### config.mk
export PLATFORM = ihp-sg13g2
export DESIGN_NAME = if_fetch_stage
export DESIGN_NICKNAME = d
export VERILOG_FILES = /design/src/rtl/if_fetch_stage_pkg.sv /design/src/rtl/if_fetch_stage_decode.sv /design/src/rtl/if_fetch_stage_register.sv /design/src/rtl/if_fetch_stage.sv
export SDC_FILE = /design/constraint.sdc
export NUM_CORES = 1
export LEC_CHECK = 0
export BUFFER_PORTS_ARGS = -buffer_cell sg13g2_buf_4
export CORE_MARGIN = 24
export CORE_UTILIZATION = 45
export CTS_BUF_LIST = sg13g2_buf_4 sg13g2_buf_8 sg13g2_buf_16
export CTS_CLUSTER_DIAMETER = 150
export DETAILED_ROUTE_END_ITERATION = 12
export PLACE_DENSITY_LB_ADDON = 0.08
export SETUP_SLACK_MARGIN = 0.02
export SLEW_MARGIN = 20
export SYNTH_ARGS = -nofsm -noshare
export SYNTH_HDL_FRONTEND = slang
export SYNTH_SLANG_ARGS = --single-unit
### constraint.sdc
create_clock -name clk -period 2.5 [get_ports clk]
set_input_delay 0.5 -clock clk [delete_from_list [all_inputs] [get_ports clk]]
set_output_delay 0.5 -clock clk [all_outputs]
set_load 0.01 [all_outputs]
### src/rtl/if_fetch_stage_pkg.sv
// Shared types and constants for the instruction-fetch stage.
//   instr_types : decoded instruction record handed to IF/ID.
//   rv32i_types : architectural constants (reset PC, NOP encoding, alignment).
//   ctrl_types  : fetch controller state encoding.

package instr_types;

  // Field-split RV32I word plus every immediate format, pre-extended to 32 bits.
  typedef struct packed {
    logic [6:0]  opcode;
    logic [4:0]  rd;
    logic [2:0]  funct3;
    logic [4:0]  rs1;
    logic [4:0]  rs2;
    logic [6:0]  funct7;
    logic [31:0] imm_i;
    logic [31:0] imm_s;
    logic [31:0] imm_b;
    logic [31:0] imm_u;
    logic [31:0] imm_j;
  } instr_t;

endpackage

package rv32i_types;

  localparam logic [31:0] PC_RESET_DEFAULT = 32'h0000_0060;
  localparam logic [31:0] NOP_WORD         = 32'h0000_0013;  // addi x0, x0, 0
  localparam logic [31:0] ALIGN_MASK       = 32'hFFFF_FFFC;

endpackage

package ctrl_types;

  // REQ : request outstanding (or about to issue) at pc
  // HOLD: returned word parked while downstream stalls
  // DROP: request outstanding across a redirect; its response is thrown away
  typedef enum logic [1:0] {
    REQ  = 2'd0,
    HOLD = 2'd1,
    DROP = 2'd2
  } fetch_state_t;

endpackage

### src/rtl/if_fetch_stage_decode.sv
// Combinational RV32I field extraction and immediate sign-extension.

module instr_decode
  import instr_types::*;
(
  input  logic [31:0] word_i,
  output instr_t      instr_o
);

  assign instr_o = '{
    opcode: word_i[6:0],
    rd:     word_i[11:7],
    funct3: word_i[14:12],
    rs1:    word_i[19:15],
    rs2:    word_i[24:20],
    funct7: word_i[31:25],
    imm_i:  {{20{word_i[31]}}, word_i[31:20]},
    imm_s:  {{20{word_i[31]}}, word_i[31:25], word_i[11:7]},
    imm_b:  {{19{word_i[31]}}, word_i[31], word_i[7], word_i[30:25], word_i[11:8], 1'b0},
    imm_u:  {word_i[31:12], 12'b0},
    imm_j:  {{11{word_i[31]}}, word_i[31], word_i[19:12], word_i[20], word_i[30:21], 1'b0}
  };

endmodule

### src/rtl/if_fetch_stage_register.sv
// Generic loadable register with synchronous active-high reset.

module register #(
  parameter int unsigned          WIDTH     = 32,
  parameter logic [WIDTH-1:0]     RESET_VAL = '0
) (
  input  logic             clk,
  input  logic             rst,
  input  logic             load_i,
  input  logic [WIDTH-1:0] d_i,
  output logic [WIDTH-1:0] q_o
);

  // Reset to RESET_VAL, otherwise capture d_i when load_i is set.
  always_ff @(posedge clk) begin
    // NOTE: non-blocking assignment so every flop samples pre-edge values.
    if (rst) begin
      q_o <= RESET_VAL;
    end else if (load_i) begin
      q_o <= d_i;
    end
  end

endmodule

### src/rtl/if_fetch_stage.sv
// Instruction-fetch stage feeding the IF/ID register.
// Issues one read at a time, parks the returned word during stalls and
// squashes the in-flight response after a redirect.
// Optional build macro FETCH_PERF_CNT_EN adds fetch_cnt / stall_cnt outputs.

module if_fetch_stage
  import instr_types::*, rv32i_types::*, ctrl_types::*;
#(
  parameter logic [31:0] PC_RESET  = PC_RESET_DEFAULT,
  parameter logic [31:0] PC_STRIDE = 32'd4
) (
  input  logic        clk,
  input  logic        rst,
  input  logic        stall,
  input  logic        redirect,
  input  logic [31:0] redirect_pc,
  output logic        imem_read,
  output logic [31:0] imem_address,
  input  logic [31:0] imem_rdata,
  input  logic        imem_resp,
  output logic        if_valid,
  output logic [31:0] if_pc,
  output instr_t      if_instruction
`ifdef FETCH_PERF_CNT_EN
  ,
  output logic [31:0] fetch_cnt,
  output logic [31:0] stall_cnt
`endif
);

  fetch_state_t state_q, state_d;
  logic [31:0]  pc_q, pc_d;
  logic         pc_load;
  logic [31:0]  target_q, target_d;
  logic         target_load;
  logic         valid_q, valid_d;
  logic [31:0]  word_q, word_d;
  logic [31:0]  if_pc_q, if_pc_d;
  logic [31:0]  redirect_tgt;

  assign redirect_tgt = redirect_pc & ALIGN_MASK;

  register #(.WIDTH(32), .RESET_VAL(PC_RESET)) u_pc_reg (
    .clk    (clk),
    .rst    (rst),
    .load_i (pc_load),
    .d_i    (pc_d),
    .q_o    (pc_q)
  );

  register #(.WIDTH(32), .RESET_VAL(PC_RESET)) u_target_reg (
    .clk    (clk),
    .rst    (rst),
    .load_i (target_load),
    .d_i    (target_d),
    .q_o    (target_q)
  );

  // Next-state logic: redirect outranks everything, then response, then stall.
  always_comb begin
    // NOTE: every signal gets a default first so no latch is inferred.
    state_d     = state_q;
    pc_load     = 1'b0;
    pc_d        = pc_q + PC_STRIDE;
    target_load = 1'b0;
    target_d    = redirect_tgt;
    valid_d     = 1'b0;
    word_d      = NOP_WORD;
    if_pc_d     = if_pc_q;

    unique case (state_q)
      REQ: begin
        if (redirect) begin
          if (imem_resp) begin
            // Response lands with the redirect: drop it, refetch at once.
            pc_load = 1'b1;
            pc_d    = redirect_tgt;
          end else begin
            // Read still in flight: remember where to go once it returns.
            target_load = 1'b1;
            state_d     = DROP;
          end
        end else if (imem_resp) begin
          valid_d = 1'b1;
          word_d  = imem_rdata;
          if_pc_d = pc_q;
          if (stall) begin
            state_d = HOLD;
          end else begin
            pc_load = 1'b1;
          end
        end
      end

      HOLD: begin
        if (redirect) begin
          pc_load = 1'b1;
          pc_d    = redirect_tgt;
          state_d = REQ;
        end else if (stall) begin
          valid_d = 1'b1;
          word_d  = word_q;
        end else begin
          pc_load = 1'b1;
          state_d = REQ;
        end
      end

      DROP: begin
        if (imem_resp) begin
          pc_load = 1'b1;
          pc_d    = redirect ? redirect_tgt : target_q;
          state_d = REQ;
        end else if (redirect) begin
          target_load = 1'b1;
        end
      end

      default: state_d = REQ;
    endcase
  end

  // State and presentation registers; bubbles carry a NOP word.
  always_ff @(posedge clk) begin
    if (rst) begin
      state_q <= REQ;
      valid_q <= 1'b0;
      word_q  <= NOP_WORD;
      if_pc_q <= PC_RESET;
    end else begin
      state_q <= state_d;
      valid_q <= valid_d;
      word_q  <= word_d;
      if_pc_q <= if_pc_d;
    end
  end

  assign imem_read    = !rst && (state_q != HOLD);
  assign imem_address = pc_q;
  assign if_valid     = valid_q;
  assign if_pc        = if_pc_q;

  instr_decode u_decode (
    .word_i  (word_q),
    .instr_o (if_instruction)
  );

`ifdef FETCH_PERF_CNT_EN
  logic        accept;
  logic        stall_cycle;
  logic [31:0] fetch_cnt_q;
  logic [31:0] stall_cnt_q;

  assign accept      = (state_q == REQ) && imem_resp && !redirect;
  assign stall_cycle = (state_q == HOLD) || ((state_q == REQ) && !imem_resp);

  // Free-running event counters, wrapping at 2^32.
  always_ff @(posedge clk) begin
    if (rst) begin
      fetch_cnt_q <= '0;
      stall_cnt_q <= '0;
    end else begin
      if (accept) begin
        fetch_cnt_q <= fetch_cnt_q + 32'd1;
      end
      if (stall_cycle) begin
        stall_cnt_q <= stall_cnt_q + 32'd1;
      end
    end
  end

  assign fetch_cnt = fetch_cnt_q;
  assign stall_cnt = stall_cnt_q;
`endif

endmodule

### ihp-sg13g2_excerpts/config.mk
# Excerpt of ihp-sg13g2/config.mk
# A value set with ?= is a default, which the design's own settings replace.
export DONT_USE_CELLS += \
sg13g2_lgcp_1 \
sg13g2_sighold \
sg13g2_slgcp_1 \
sg13g2_dfrbp_2
export CORE_MARGIN ?= 17.5
export PLACE_DENSITY ?= 0.65
export MIN_ROUTING_LAYER    ?= Metal2
export MAX_ROUTING_LAYER    ?= Metal5
### ihp-sg13g2_excerpts/tech.lef
# Excerpt of ihp-sg13g2/lef/sg13g2_tech.lef
LAYER Metal2
  TYPE ROUTING ;
  DIRECTION VERTICAL ;
  PITCH 0.48 ;
  WIDTH 0.20 ;
END Metal2
LAYER Metal3
  TYPE ROUTING ;
  DIRECTION HORIZONTAL ;
  PITCH 0.42 ;
  WIDTH 0.20 ;
END Metal3
LAYER Metal4
  TYPE ROUTING ;
  DIRECTION VERTICAL ;
  PITCH 0.48 ;
  WIDTH 0.20 ;
END Metal4
LAYER Metal5
  TYPE ROUTING ;
  DIRECTION HORIZONTAL ;
  PITCH 0.42 ;
  WIDTH 0.20 ;
END Metal5
# Excerpt of ihp-sg13g2/lef/sg13g2_stdcell.lef
SITE CoreSite
  CLASS CORE ;
  SIZE 0.48 BY 3.78 ;
END CoreSite
### ihp-sg13g2_excerpts/setRC.tcl
# Excerpt of ihp-sg13g2/setRC.tcl
# kohm/um and pF/um, for estimates until the routed wires are extracted.
set_layer_rc -layer Metal2 -resistance 2.53519E-03 -capacitance 1.69121E-04
set_layer_rc -layer Metal3 -resistance 1.54329E-03 -capacitance 1.82832E-04
set_layer_rc -layer Metal4 -resistance 6.31424E-04 -capacitance 1.66454E-04
set_layer_rc -layer Metal5 -resistance 6.84051E-04 -capacitance 8.57431E-05
set_wire_rc -signal -resistance 2.07259E-03 -capacitance 1.73072E-04
set_wire_rc -clock -resistance 2.48603E-03 -capacitance 1.44812E-04
### ihp-sg13g2_excerpts/cells.lib
/* Excerpt of the cell library that the flow read, with its values unchanged. It holds, for a
   selection of cell families, the type with the most instances after synthesis of run 1. Some cells
   of the worst setup path after synthesis of run 1 are included. Delay tables are given for some
   arcs of that path. Everything else is left out. */
/* ihp-sg13g2/lib/sg13g2_stdcell_typ_1p20V_25C.lib */
library (sg13g2_stdcell_typ_1p20V_25C) {
  delay_model : table_lookup;
  capacitive_load_unit (1,pf);
  leakage_power_unit : "1pW";
  time_unit : "1ns";
  voltage_unit : "1V";
  input_threshold_pct_fall : 50;
  input_threshold_pct_rise : 50;
  nom_temperature : 25;
  nom_voltage : 1.2;
  output_threshold_pct_fall : 50;
  output_threshold_pct_rise : 50;
  slew_lower_threshold_pct_fall : 20;
  slew_lower_threshold_pct_rise : 20;
  slew_upper_threshold_pct_fall : 80;
  slew_upper_threshold_pct_rise : 80;
  operating_conditions (sg13g2_stdcell_typ_1p20V_25C) {
    process : 1;
    temperature : 25;
    voltage : 1.2;
  }
  lu_table_template (TIMING_DELAY_7x7ds1) {
    variable_1 : input_net_transition;
    variable_2 : total_output_net_capacitance;
  }
  cell (sg13g2_a21oi_1) {
    area : 9.072;
    cell_leakage_power : 114.477;
    pin (Y) {
      direction : "output";
      function : "!((A1*A2)+B1)";
    }
    pin (A1) {
      direction : "input";
      capacitance : 0.00301392;
    }
    pin (A2) {
      direction : "input";
      capacitance : 0.00304949;
    }
    pin (B1) {
      direction : "input";
      capacitance : 0.00287829;
    }
  }
  cell (sg13g2_buf_1) {
    area : 7.2576;
    cell_leakage_power : 110.317;
    pin (X) {
      direction : "output";
      function : "A";
      timing () {
        related_pin : "A";
        timing_sense : positive_unate;
        timing_type : combinational;
        cell_rise (TIMING_DELAY_7x7ds1) {
          index_1 ("0.0186, 0.0966, 0.174, 0.3294, 0.6408, 1.263, 2.5074");
          index_2 ("0.001, 0.0234, 0.039, 0.0648, 0.108, 0.18, 0.3");
          values ( \
            "0.0497009, 0.115315, 0.158891, 0.230819, 0.350969, 0.551218, 0.884669", \
            "0.0829743, 0.149228, 0.192875, 0.26469, 0.385024, 0.585176, 0.91895", \
            "0.103788, 0.170779, 0.214343, 0.286279, 0.406452, 0.606907, 0.940268", \
            "0.132908, 0.202704, 0.246186, 0.317797, 0.437829, 0.63809, 0.971759", \
            "0.172056, 0.249008, 0.292117, 0.363637, 0.483223, 0.683356, 1.01661", \
            "0.224761, 0.315172, 0.358203, 0.429152, 0.5489, 0.747993, 1.08054", \
            "0.295565, 0.406667, 0.45348, 0.525325, 0.64542, 0.845755, 1.1786" \
          );
        }
      }
    }
    pin (A) {
      direction : "input";
      capacitance : 0.00226339;
    }
  }
  cell (sg13g2_dfrbpq_1) {
    area : 48.9888;
    cell_leakage_power : 510.516;
    pin (Q) {
      direction : "output";
      function : "IQ";
    }
    pin (CLK) {
      direction : "input";
      capacitance : 0.00276968;
    }
    pin (D) {
      direction : "input";
      capacitance : 0.00141962;
    }
    pin (RESET_B) {
      direction : "input";
      capacitance : 0.00508666;
    }
    ff (IQ,IQN) {
      clear : "RESET_B'";
      clocked_on : "CLK";
      next_state : "D";
    }
  }
  cell (sg13g2_nand2_1) {
    area : 7.2576;
    cell_leakage_power : 81.2456;
    pin (Y) {
      direction : "output";
      function : "!(A*B)";
    }
    pin (A) {
      direction : "input";
      capacitance : 0.00288593;
    }
    pin (B) {
      direction : "input";
      capacitance : 0.00297812;
    }
  }
  cell (sg13g2_nor2_1) {
    area : 7.2576;
    pin (Y) {
      direction : "output";
      function : "!(A+B)";
      timing () {
        related_pin : "A";
        timing_sense : negative_unate;
        timing_type : combinational;
        cell_fall (TIMING_DELAY_7x7ds1) {
          index_1 ("0.0186, 0.0966, 0.174, 0.3294, 0.6408, 1.263, 2.5074");
          index_2 ("0.001, 0.0234, 0.039, 0.0648, 0.108, 0.18, 0.3");
          values ( \
            "0.025147, 0.0766595, 0.111257, 0.168277, 0.263659, 0.422567, 0.687349", \
            "0.0514367, 0.123247, 0.160424, 0.218452, 0.313842, 0.472716, 0.7375", \
            "0.0665129, 0.158645, 0.202051, 0.265063, 0.362905, 0.521918, 0.786488", \
            "0.0866908, 0.21205, 0.267323, 0.343777, 0.45335, 0.618683, 0.883989", \
            "0.113926, 0.290583, 0.365769, 0.466, 0.602317, 0.793894, 1.07699", \
            "0.148626, 0.400171, 0.507214, 0.64446, 0.829718, 1.07396, 1.41199", \
            "0.191444, 0.541828, 0.697173, 0.897456, 1.15292, 1.49153, 1.93182" \
          );
        }
      }
    }
    pin (A) {
      direction : "input";
      capacitance : 0.00304068;
    }
    pin (B) {
      direction : "input";
      capacitance : 0.00291906;
    }
  }
}
==> After elaboration in Yosys (flattened, before gate mapping) <==
Cells that the tools add are included.
W data, S select, Z words.
{ "totals": {"reg_bits": 129} }
{ "classes": {"reduce_logical": 5, "eq_ne": 8, "addsub": 1, "bitwise_logic": 1, "muxes": 34} }
{ "ops": {"columns": ["cell", "count"], "rows": [
  ["$mux W32", 9],
  ["$pmux W32 S3", 1],
  ["$pmux W32 S2", 1],
  ["$add A32 B3 Y32 const B", 1],
  ["$mux W2", 7],
  ["$mux W1", 12],
  ["$ne A3 B3 Y1 const B", 4],
  ["$pmux W2 S3", 1],
  ["$reduce_and A5 Y1", 1],
  ["$pmux W1 S2", 2],
  ["$pmux W1 S3", 1],
  ["$reduce_and A3 Y1", 1],
  ["$eq A2 B1 Y1 const B", 1],
  ["$eq A2 B2 Y1 const B", 1],
  ["$logic_not A2 Y1", 1],
  ["$ne A2 B1 Y1 const B", 1],
  ["$ne A2 B2 Y1 const B", 1],
  ["$logic_and A1 B1 Y1", 1],
  ["$logic_not A1 Y1", 1],
  ["$not A1 Y1", 1]
]} }

==> Logic depth before layout (Yosys ltp) <==
Gate-level depths: netlist of run 1.
{ "logic_depth": {"word_depth": 4, "depth_mapped": 9} }

==> Cells and area by module <==
A second synthesis of run 1 with hierarchy kept.
{ "hier_totals": {"cells_unflattened": 928, "hier_area_um2": 13410.1} }
{ "modules_own_cells": {"columns": ["module", "area_each_um2", "instances", "cells_per_inst", "seq_area_each_um2"], "rows": [
  ["if_fetch_stage", 6881.9, 1, 459, 3282.2],
  ["register", 2563.7, 2, 138, 1567.6],
  ["instr_decode", 1400.7, 1, 193, 0.0]
]} }

==> Least setup slack after synthesis of run 1 <==
Ideal clock, no wire load.
{ "synth_timing": {"path_type": "input port to output port", "startpoint": "input rst", "endpoint": "output imem_read", "path_stages": 4, "required_time_ps": 2000, "setup_slack_ps": 1042, "arrival_time_ps": 958, "cell_sequence": "buf_1 buf_1 buf_1 nor2_1"} }
{ "synth_via": {"elab_chain_len": 2} }
{ "synth_lines": {"columns": ["item", "line", "rtl"], "rows": [
  ["start, declared", "if_fetch_stage.sv:13", "input logic rst,"],
  ["$logic_not A1 Y1", "if_fetch_stage.sv:138", "assign imem_read = !rst && (state_q != HOLD);"],
  ["$logic_and A1 B1 Y1", "if_fetch_stage.sv:138", null],
  ["end, declared", "if_fetch_stage.sv:17", "output logic imem_read,"]
]} }
Every way passes these cells.

==> Final worst setup path of run 1 <==
{ "layout_timing": {"startpoint": "register word_q[31]", "endpoint": "output if_instruction[153] (netlist bit)"} }
{ "layout_lines": {"columns": ["item", "line", "rtl"], "rows": [
  ["start, declared", "if_fetch_stage.sv:37", "logic [31:0] word_q, word_d;"],
  ["start signal, assigned", "if_fetch_stage.sv:133", "word_q <= word_d;"],
  ["end, declared", "if_fetch_stage.sv:23", "output instr_t if_instruction"]
]} }
No word-level cell between the ends.

==> Cells and area after synthesis of run 1, for the excerpt's cell types <==
{ "synth_cells_by_type": {"columns": ["lib_cell", "count", "area_um2"], "rows": [
  ["buf_1", 203, 1473.3],
  ["nand2_1", 142, 1030.6],
  ["dfrbpq_1", 125, 6123.6],
  ["a21oi_1", 86, 780.2],
  ["nor2_1", 47, 341.1],
  ["types not in the excerpt (27)", 288, 3075.7],
  ["all cells", 891, 12824.5]
]} }

==> Cell delays on the worst setup path before layout of run 1 <==
Ideal clock, no wire load.
{ "synth_launch": {"path_type": "input port to output port", "input_arrival_ns": 0.5000} }
{ "synth_path_arcs": {"columns": ["lib_cell", "arc", "edges", "input_transition_ns", "fanout", "output_load_pF", "cell_delay_ns"], "rows": [
  ["buf_1", "A -> X", "rise -> rise", 0.0000, 4, 0.0105, 0.0696],
  ["buf_1", "A -> X", "rise -> rise", 0.0521, 10, 0.0229, 0.1285],
  ["buf_1", "A -> X", "rise -> rise", 0.1020, 10, 0.0301, 0.1695],
  ["nor2_1", "A -> Y", "rise -> fall", 0.1311, 1, 0.0100, 0.0906]
]} }
{ "synth_path_end": {"arrival_time_ns": 0.9582, "required_time_ns": 2.0000, "setup_slack_ns": 1.0418} }

==> summary.md, run 1 <==
| Metric | Value |
|---|---|
| Clk buf depth | `3` |
| Syn Inst Count | `891` |
| Post-cts resize count | `0` |
| Cell chain of the critical path | `buf_1 -> buf_1 -> buf_1 -> buf_1 -> buf_4` |
| WL/cell | `29.9 µm` |
| Share of cells above drive strength 1 | `29.1%` |
| Crit Path Class | `register to output pin` |
| Metal4 Resource Use GR | `0%` |
| Final Hold Fails | `0` |
| Most Crowded Layer GR | `Metal2` |
| CTS Buf Count | `49` |
| WP data arrival | `1.46 ns` |
| CP endpoint kind | `output pin` |
| Hold path start | `u_target_reg.q_o[10]$_SDFFE_PP0P_` |
| Status | `finished with violations` |
| Fillers | `1395` |
| Slew headroom | `78.5%` |
| Chip width | `217 µm` |
| #FFs+latches synth | `125` |
| Synth Flop Type | `dfrbpq_1` |
| Height of the die | `217 µm` |
| Most frequent cell after synthesis | `buf_1` |
| RD Place Congestion | `0.684` |
| Vias per cell | `5.43` |
| Synth area leader | `dfrbpq_1` |
| Internal power | `4930 µW` |
| Critical path peak fanout | `8` |
| FF-to-FF setup slack | `0.81 ns` |
| Max Freq | `0.510 GHz` |
| Crit path from | `word_q[31]$_SDFFE_PP0P_` |
| Ant diodes | `0` |
| P_sw | `1090 µW` |
| Tap cells | `0` |
| CP max-delay cell | `dfrbpq_1` |
| GR Util Metal2 | `22.9%` |
| CTS tree | `built` |
| Sequential share of the synthesized area | `47.7%` |
| Critical Path Most Common Cell | `buf_1` |
| Residual DRC count | `0` |
| Area contributors post-synth | `dfrbpq_1, buf_1, nand2_1, a21oi_1, a22oi_1` |
| Placeable Area | `28000 µm²` |
| Routed wire length | `37300 µm` |
| TritonRoute pass-1 iters | `4` |
| RSZ-0062 raised after global routing | `false` |
| Max-fanout violation count | `1` |
| Worst-path clk slew | `0.02 ns` |
| Logic gate share of total power | `8.4%` |
| Reg2Reg Depth | `7` |
| Power, Total | `6010 µW` |
| Area Overhead vs Synth | `45.2%` |
| Hold path depth | `2` |
| 1st-iter DRT viols | `395` |
| Final ANT Viol Nets | `0` |
| Hold Buf Count CTS | `0` |
| Final setup violation count | `0` |
| Max-Cap Viols | `0` |
| Hold path endpoint | `u_target_reg.q_o[10]$_SDFFE_PP0P_` |
| YS warnings | `1` |
| H-tree depth | `5` |
| Nets@finish | `1317` |
| Final min period | `1.96 ns` |
| Pins Over Slew Limit | `0` |
| Sum of negative setup slack | `0 ns` |
| Failing checks | `max-fanout violations` |
| GR Overflow Total | `0` |
| Least-Margin Pin Slew | `0.539 ns` |
| Pin count of the biggest net entering global routing | `17` |
| Leak pwr | `0.741 µW` |
| Max IR drop VDD | `0.00924 V` |
| Antenna violations before repair | `0` |
| Number of distinct library cells after synthesis | `32` |
| I/O pin count | `327` |
| Clock Power Share | `44.1%` |
| First-pass GRT wire length | `54900 µm` |
| PortBufs | `306` |
| Post-DP HPWL | `31000 µm` |
| Worst-Skew Late Latency | `0.37 ns` |
| CP max stage delay | `0.22 ns` |
| Die area | `47000 µm²` |
| Clock skew | `0.00614 ns` |
| Post-synth top cells | `buf_1, nand2_1, dfrbpq_1` |
| Root Driver | `buf_8` |
| Postcts setup bufs | `0` |
| PD cells | `323 nW/µm²` |
| Initial Utilization | `45.8%` |
| Post-Syn Area | `12800 µm²` |
| Vias in the first global route | `7105` |
| TritonCTS Sinks | `125` |
| Metal3 Usage GRT | `19.0%` |
| Vias | `6786` |
| Switching Share | `18.1%` |
| Worst reg2reg startpoint | `u_pc_reg.q_o[2]$_SDFFE_PP0P_` |
| GRT Overall Usage | `10.4%` |
| Worst r2r dst | `u_pc_reg.q_o[23]$_SDFFE_PP0P_` |
| Sequential Power Share | `47.5%` |
| Share of the synthesized area in the top cell type | `47.7%` |
| Hold_ws | `0.296 ns` |
| Req. time, crit path | `2.00 ns` |
| Syn Area/Cell | `14.4 µm²` |
| Worst setup SP type | `register` |
| Hold Crit Class | `register to register` |
| Period utilisation layout | `78.5%` |
| Number of core rows | `44` |
==> worst max-delay path by stage <==
stage	depth (start not counted)	to	slack, ns
5_1_grt	5	if_instruction[144]	0.38
2_1_floorplan	4	imem_read	1.04
3_5_place_dp	8	if_pc[29]$_SDFFE_PP0P_	0.50
3_3_place_gp	8	word_q[11]$_SDFFE_PP0P_	0.55
4_1_cts	5	if_instruction[144]	0.50
6_report	5	if_instruction[153]	0.54
==> power groups by stage <==
stage | Sequential (µW) | Clock, µW | Combinational (µW)
after floorplan | 2860 | 0 | 251
after detailed placement | 2880 | 0 | 499
after CTS | 2860 | 2690 | 501
after global routing | 2860 | 2790 | 549
after global placement | 2870 | 0 | 494
final | 2860 | 2650 | 503
==> kinds of logic after synthesis <==
group	Yosys count	synth area share, %
compound gates	190	15.2
buf+inv	249	15.2
flops	125	47.7
mux	2	0.283
other cells	2	0.113
simple gates	323	21.5
==> layout make-up <==
| cell class | instances | area [µm²] | share of cell area (%) |
|---|---|---|---|
| timing repair buffer | 399 | 5120 | 27.5 |
| inverter | 15 | 81.6 | 0.438 |
| clock inverter | 3 | 16.3 | 0.0877 |
| sequential | 125 | 6120 | 32.9 |
| tie | 143 | 1040 | 5.57 |
| multi-input combinational | 515 | 4740 | 25.4 |
| clock buffer | 49 | 1500 | 8.08 |
==> flip-flops by register name, summed over array words and instances (netlist names) <==
register	flops
u_pc_reg.q_o	30
if_pc	30
word_q	32
if_valid	1
state_q	2
u_target_reg.q_o	30
==> metal layers <==
metal | wire [µm] | vias up | share of wire (%)
Metal5 | 27 | - | 0.072
Metal4 | 626 | 2 | 1.7
Metal3 | 19500 | 103 | 52
Metal2 | 17200 | 3117 | 46
Metal1 | - | 3564 | -
==> metrics by stage <==
stage | utilization, % | cell area [µm²] | cells | worst slack (ns)
2_1_floorplan | - | 13800 | 1032 | 1.04
3_3_place_gp | 61.0 | 17100 | 1197 | 0.551
3_5_place_dp | 61.0 | 17100 | 1197 | 0.504
4_1_cts | 66.5 | 18600 | 1249 | 0.502
5_1_grt | 66.5 | 18600 | 1249 | 0.381
6_report | 66.5 | 18600 | 1249 | 0.538
==> cell usage in the layout (no fill, tap or decap), types with 13 or more instances in the layout <==
cell	instances
buf_1	90
buf_4	306
dfrbpq_1	125
buf_16	16
nand3_1	34
buf_8	33
nand2_1	142
tielo	18
a22oi_1	40
nor3_1	13
nand4_1	25
a221oi_1	20
o21ai_1	33
tiehi	125
nor2_1	47
a21oi_1	86
inv_1	18
==> worst max-delay path: cells and delay by family, from the launching register on <==
kind | cells | cell delay [ns]
buffers and inverters | 5 | 0.87
flip-flops | 1 | 0.22
Note: power is estimated with default switching activity, not from simulation.
==> run 2: changes to the inputs <==
--- a/config.mk
+++ b/config.mk
@@ -5,9 +5,10 @@
 export SDC_FILE = /design/constraint.sdc
 export NUM_CORES = 1
 export LEC_CHECK = 0
+export ABC_AREA = 1
 export BUFFER_PORTS_ARGS = -buffer_cell sg13g2_buf_4
 export CORE_MARGIN = 24
-export CORE_UTILIZATION = 45
+export CORE_UTILIZATION = 44
 export CTS_BUF_LIST = sg13g2_buf_4 sg13g2_buf_8 sg13g2_buf_16
 export CTS_CLUSTER_DIAMETER = 150
 export DETAILED_ROUTE_END_ITERATION = 12
==> constraint.sdc (replaced) <==
create_clock -name clk -period 1.6 [get_ports clk]
set_input_delay 0.32 -clock clk [delete_from_list [all_inputs] [get_ports clk]]
set_output_delay 0.32 -clock clk [all_outputs]
set_load 0.01 [all_outputs]
==> summary.md, run 2 <==
| Metric | Value |
|---|---|
| Post-synth top cells | `buf_1, dfrbpq_1, inv_1` |
| Max-fanout violation count | `1` |
| Utilization after layout | `71.0%` |
| Number of distinct library cells after synthesis | `22` |
| Post-Syn Area | `11800 µm²` |
| Tap cells | `0` |
| Final Hold Fails | `0` |
| Share of cells above drive strength 1 | `34.4%` |
| Max Freq | `0.506 GHz` |
| Setup ws final | `-0.376 ns` |
| Sequential cell area | `6130 µm²` |
| Switching Share | `19.1%` |
| Nets@finish | `1294` |
| Cell chain of the critical path | `nand2_2 -> nor3_2 -> nand4_1 -> nor3_2 -> nand4_1 -> nor3_2 -> nand3_1 -> buf_1 -> nor2_2 -> nand2_2 -> nor2_2 -> buf_1 -> nand3_1 -> nand2_1 -> nand3_1 -> a21oi_1` |
| Delay-heaviest family, CP | `simple AND/OR/NAND/NOR gates` |
| Logic gate share of total power | `11.7%` |
| CP max-delay cell | `dfrbpq_2` |
| Die area | `44800 µm²` |
| Pins Over Slew Limit | `0` |
| Max-Cap Viols | `0` |
| Synth Flop Type | `dfrbpq_1` |
| Sequential share of the synthesized area | `51.9%` |
| Least-Margin Pin Slew | `0.311 ns` |
| Placeable Area | `26000 µm²` |
| Final ANT Viol Nets | `0` |
| Post-DP HPWL | `28800 µm` |
| Final instance area | `18400 µm²` |
| Clock Power Share | `41.7%` |
| Share of the synthesized area in the top cell type | `51.9%` |
| TritonRoute pass-1 iters | `5` |
| Crit Path Class | `register to register` |
| Hold Buf Count CTS | `0` |
| Fillers | `1213` |
| Max FFs per register | `32` |
| Largest register by flop count | `word_q` |
| Period utilisation layout | `124%` |
| Leading cell type in the layout, fill and taps excluded | `buf_4` |
| Req. time, crit path | `1.84 ns` |
| WL/cell | `28.3 µm` |
| Final setup violation count | `14` |
| #FFs+latches synth | `125` |
| Synth area leader | `dfrbpq_1` |
| I/O pin count | `327` |
| Failing checks | `max-fanout violations, negative setup slack` |
| Most frequent cells in the layout | `buf_4, tiehi, dfrbpq_1` |
| Ant diodes | `0` |
| Initial Utilization | `45.4%` |
| 1st-iter DRT viols | `345` |
| P_sw | `1890 µW` |
| CP endpoint kind | `register` |
| Multi-input logic area | `3660 µm²` |
| H-tree depth | `5` |
| GRT Overall Usage | `10.0%` |
| Area contributors post-synth | `dfrbpq_1, buf_1, a221oi_1, a21oi_1, o21ai_1` |
| Internal power | `8030 µW` |
| Sequential Power Share | `46.7%` |
| Residual DRC count | `0` |
| Worst-Skew Late Latency | `0.37 ns` |
| First-pass GRT wire length | `50200 µm` |
| Syn Area/Cell | `14.7 µm²` |
| Antenna violations before repair | `0` |
| CTS Buf Count | `49` |
| Root Driver | `buf_8` |
| Number of core rows | `42` |
| Routed wire length | `34800 µm` |
| Clock skew | `0.0104 ns` |
| Worst setup SP type | `register` |
| CP max stage delay | `0.18 ns` |
| Critical path buffers and inverters | `2` |
| Vias per cell | `5.26` |
| Height of the die | `212 µm` |
| Slew headroom | `87.6%` |
| Area Overhead vs Synth | `56.3%` |
| Worst-path clk slew | `0.02 ns` |
| Placed inst area | `16700 µm²` |
| YS warnings | `1` |
| CTS tree | `built` |
| RSZ-0062 raised after global routing | `true` |
| Status | `finished with violations` |
| Leak pwr | `0.642 µW` |
| Critical path peak fanout | `3` |
| WP data arrival | `2.21 ns` |
| Syn Inst Count | `802` |
| Most frequent cell after synthesis | `buf_1` |
| GR Overflow Total | `0` |
| Final min period | `1.98 ns` |
| Max IR drop VDD | `0.0158 V` |
| RD Place Congestion | `0.689` |
| PortBufs | `306` |
| Vias in the first global route | `6545` |
| Pin count of the biggest net entering global routing | `17` |
| Hold Crit Class | `input pin to register` |
| Chip width | `212 µm` |
| TritonCTS Sinks | `125` |
| Clk buf depth | `3` |
| Vias | `6450` |
| PD cells | `538 nW/µm²` |
==> run 2: changes by cell type after synthesis, sizes merged, moves of 9 or more <==
cell,before,now
a21o,11,2
a21oi,86,76
a221oi,20,50
and2,11,0
and3,11,0
buf,234,212
inv,15,91
nand2,143,43
nand4,25,2
nor4,10,0
o21ai,33,70
==> run 2: metal layers <==
layer	routed length, µm	track usage (%)	vias up
Metal5	0	0	-
Metal4	879	0	0
Metal3	16800	17.5	115
Metal2	17100	23.2	2950
Metal1	-	-	3385
==> run 2: final timing paths <==
path	startpoint	end	slack, ns	depth (start not counted)
worst max-delay path	u_pc_reg.q_o[3]$_SDFFE_PP0P_	u_pc_reg.q_o[28]$_SDFFE_PP0P_	-0.38	16
worst min-delay path	imem_rdata[23]	word_q[23]$_SDFFE_PP0P_	0.14	3
worst max register to register	u_pc_reg.q_o[3]$_SDFFE_PP0P_	u_pc_reg.q_o[28]$_SDFFE_PP0P_	-0.38	16
worst min register to register	u_target_reg.q_o[23]$_SDFFE_PP0P_	u_target_reg.q_o[23]$_SDFFE_PP0P_	0.29	2
==> run 2: worst min-delay path, stage by stage <==
cell and delay [ns]:
buf_4 0.06, a22oi_1 0.07, nor2_1 0.04
==> run 2: layout make-up <==
class | count | area share, %
Clock inverter | 4 | 0.118
Multi-Input combinational cell | 372 | 19.8
Tie cell | 143 | 5.63
Timing Repair Buffer | 443 | 30.2
Clock buffer | 49 | 8.15
Inverter | 91 | 2.81
Sequential cell | 125 | 33.2
==> run 2: power groups by stage <==
| stage | clock (µW) | sequential (µW) | combinational (µW) |
|---|---|---|---|
| 4_1_cts | 4170 | 4630 | 1160 |
| 3_5_place_dp | 0 | 4660 | 1150 |
| 2_1_floorplan | 0 | 4670 | 499 |
| 5_1_grt | 4330 | 4650 | 1280 |
| 6_report | 4130 | 4630 | 1160 |
| 3_3_place_gp | 0 | 4650 | 1140 |
==> run 2: through the flow <==
step	setup slack, ns	setup TNS (ns)	instances	hold WS [ns]	total power, µW
floorplan	-0.244	-1.47	943	0.266	5170
global placement	-0.289	-2.30	1161	0.275	5800
detailed placement	-0.314	-2.69	1161	0.280	5810
CTS	-0.306	-2.54	1223	0.128	9960
global route	-0.568	-6.13	1227	0.0887	10300
finish	-0.376	-3.04	1227	0.144	9920
==> run 2: logic make-up (layout without fill, tap and decap cells) <==
kind of cell,Yosys count,count (layout),synth area share (%)
AO/OA/AOI/OAI,233,233,20.9
AND/OR/NAND/NOR,139,139,9.70
flip-flops,125,125,51.9
other,2,143,0.123
buffers and inverters,303,587,17.4
==> run 2: timing repair <==
| action | in CTS | in global routing |
|---|---|---|
| pin swaps | 7 | 10 |
| endpoints found under the setup margin | 14 | 17 |
| gates resized for setup | 9 | 17 |
| setup buffers | 28 | 8 |
| endpoints found under the hold margin | 0 | 0 |
| cloned | 0 | 0 |
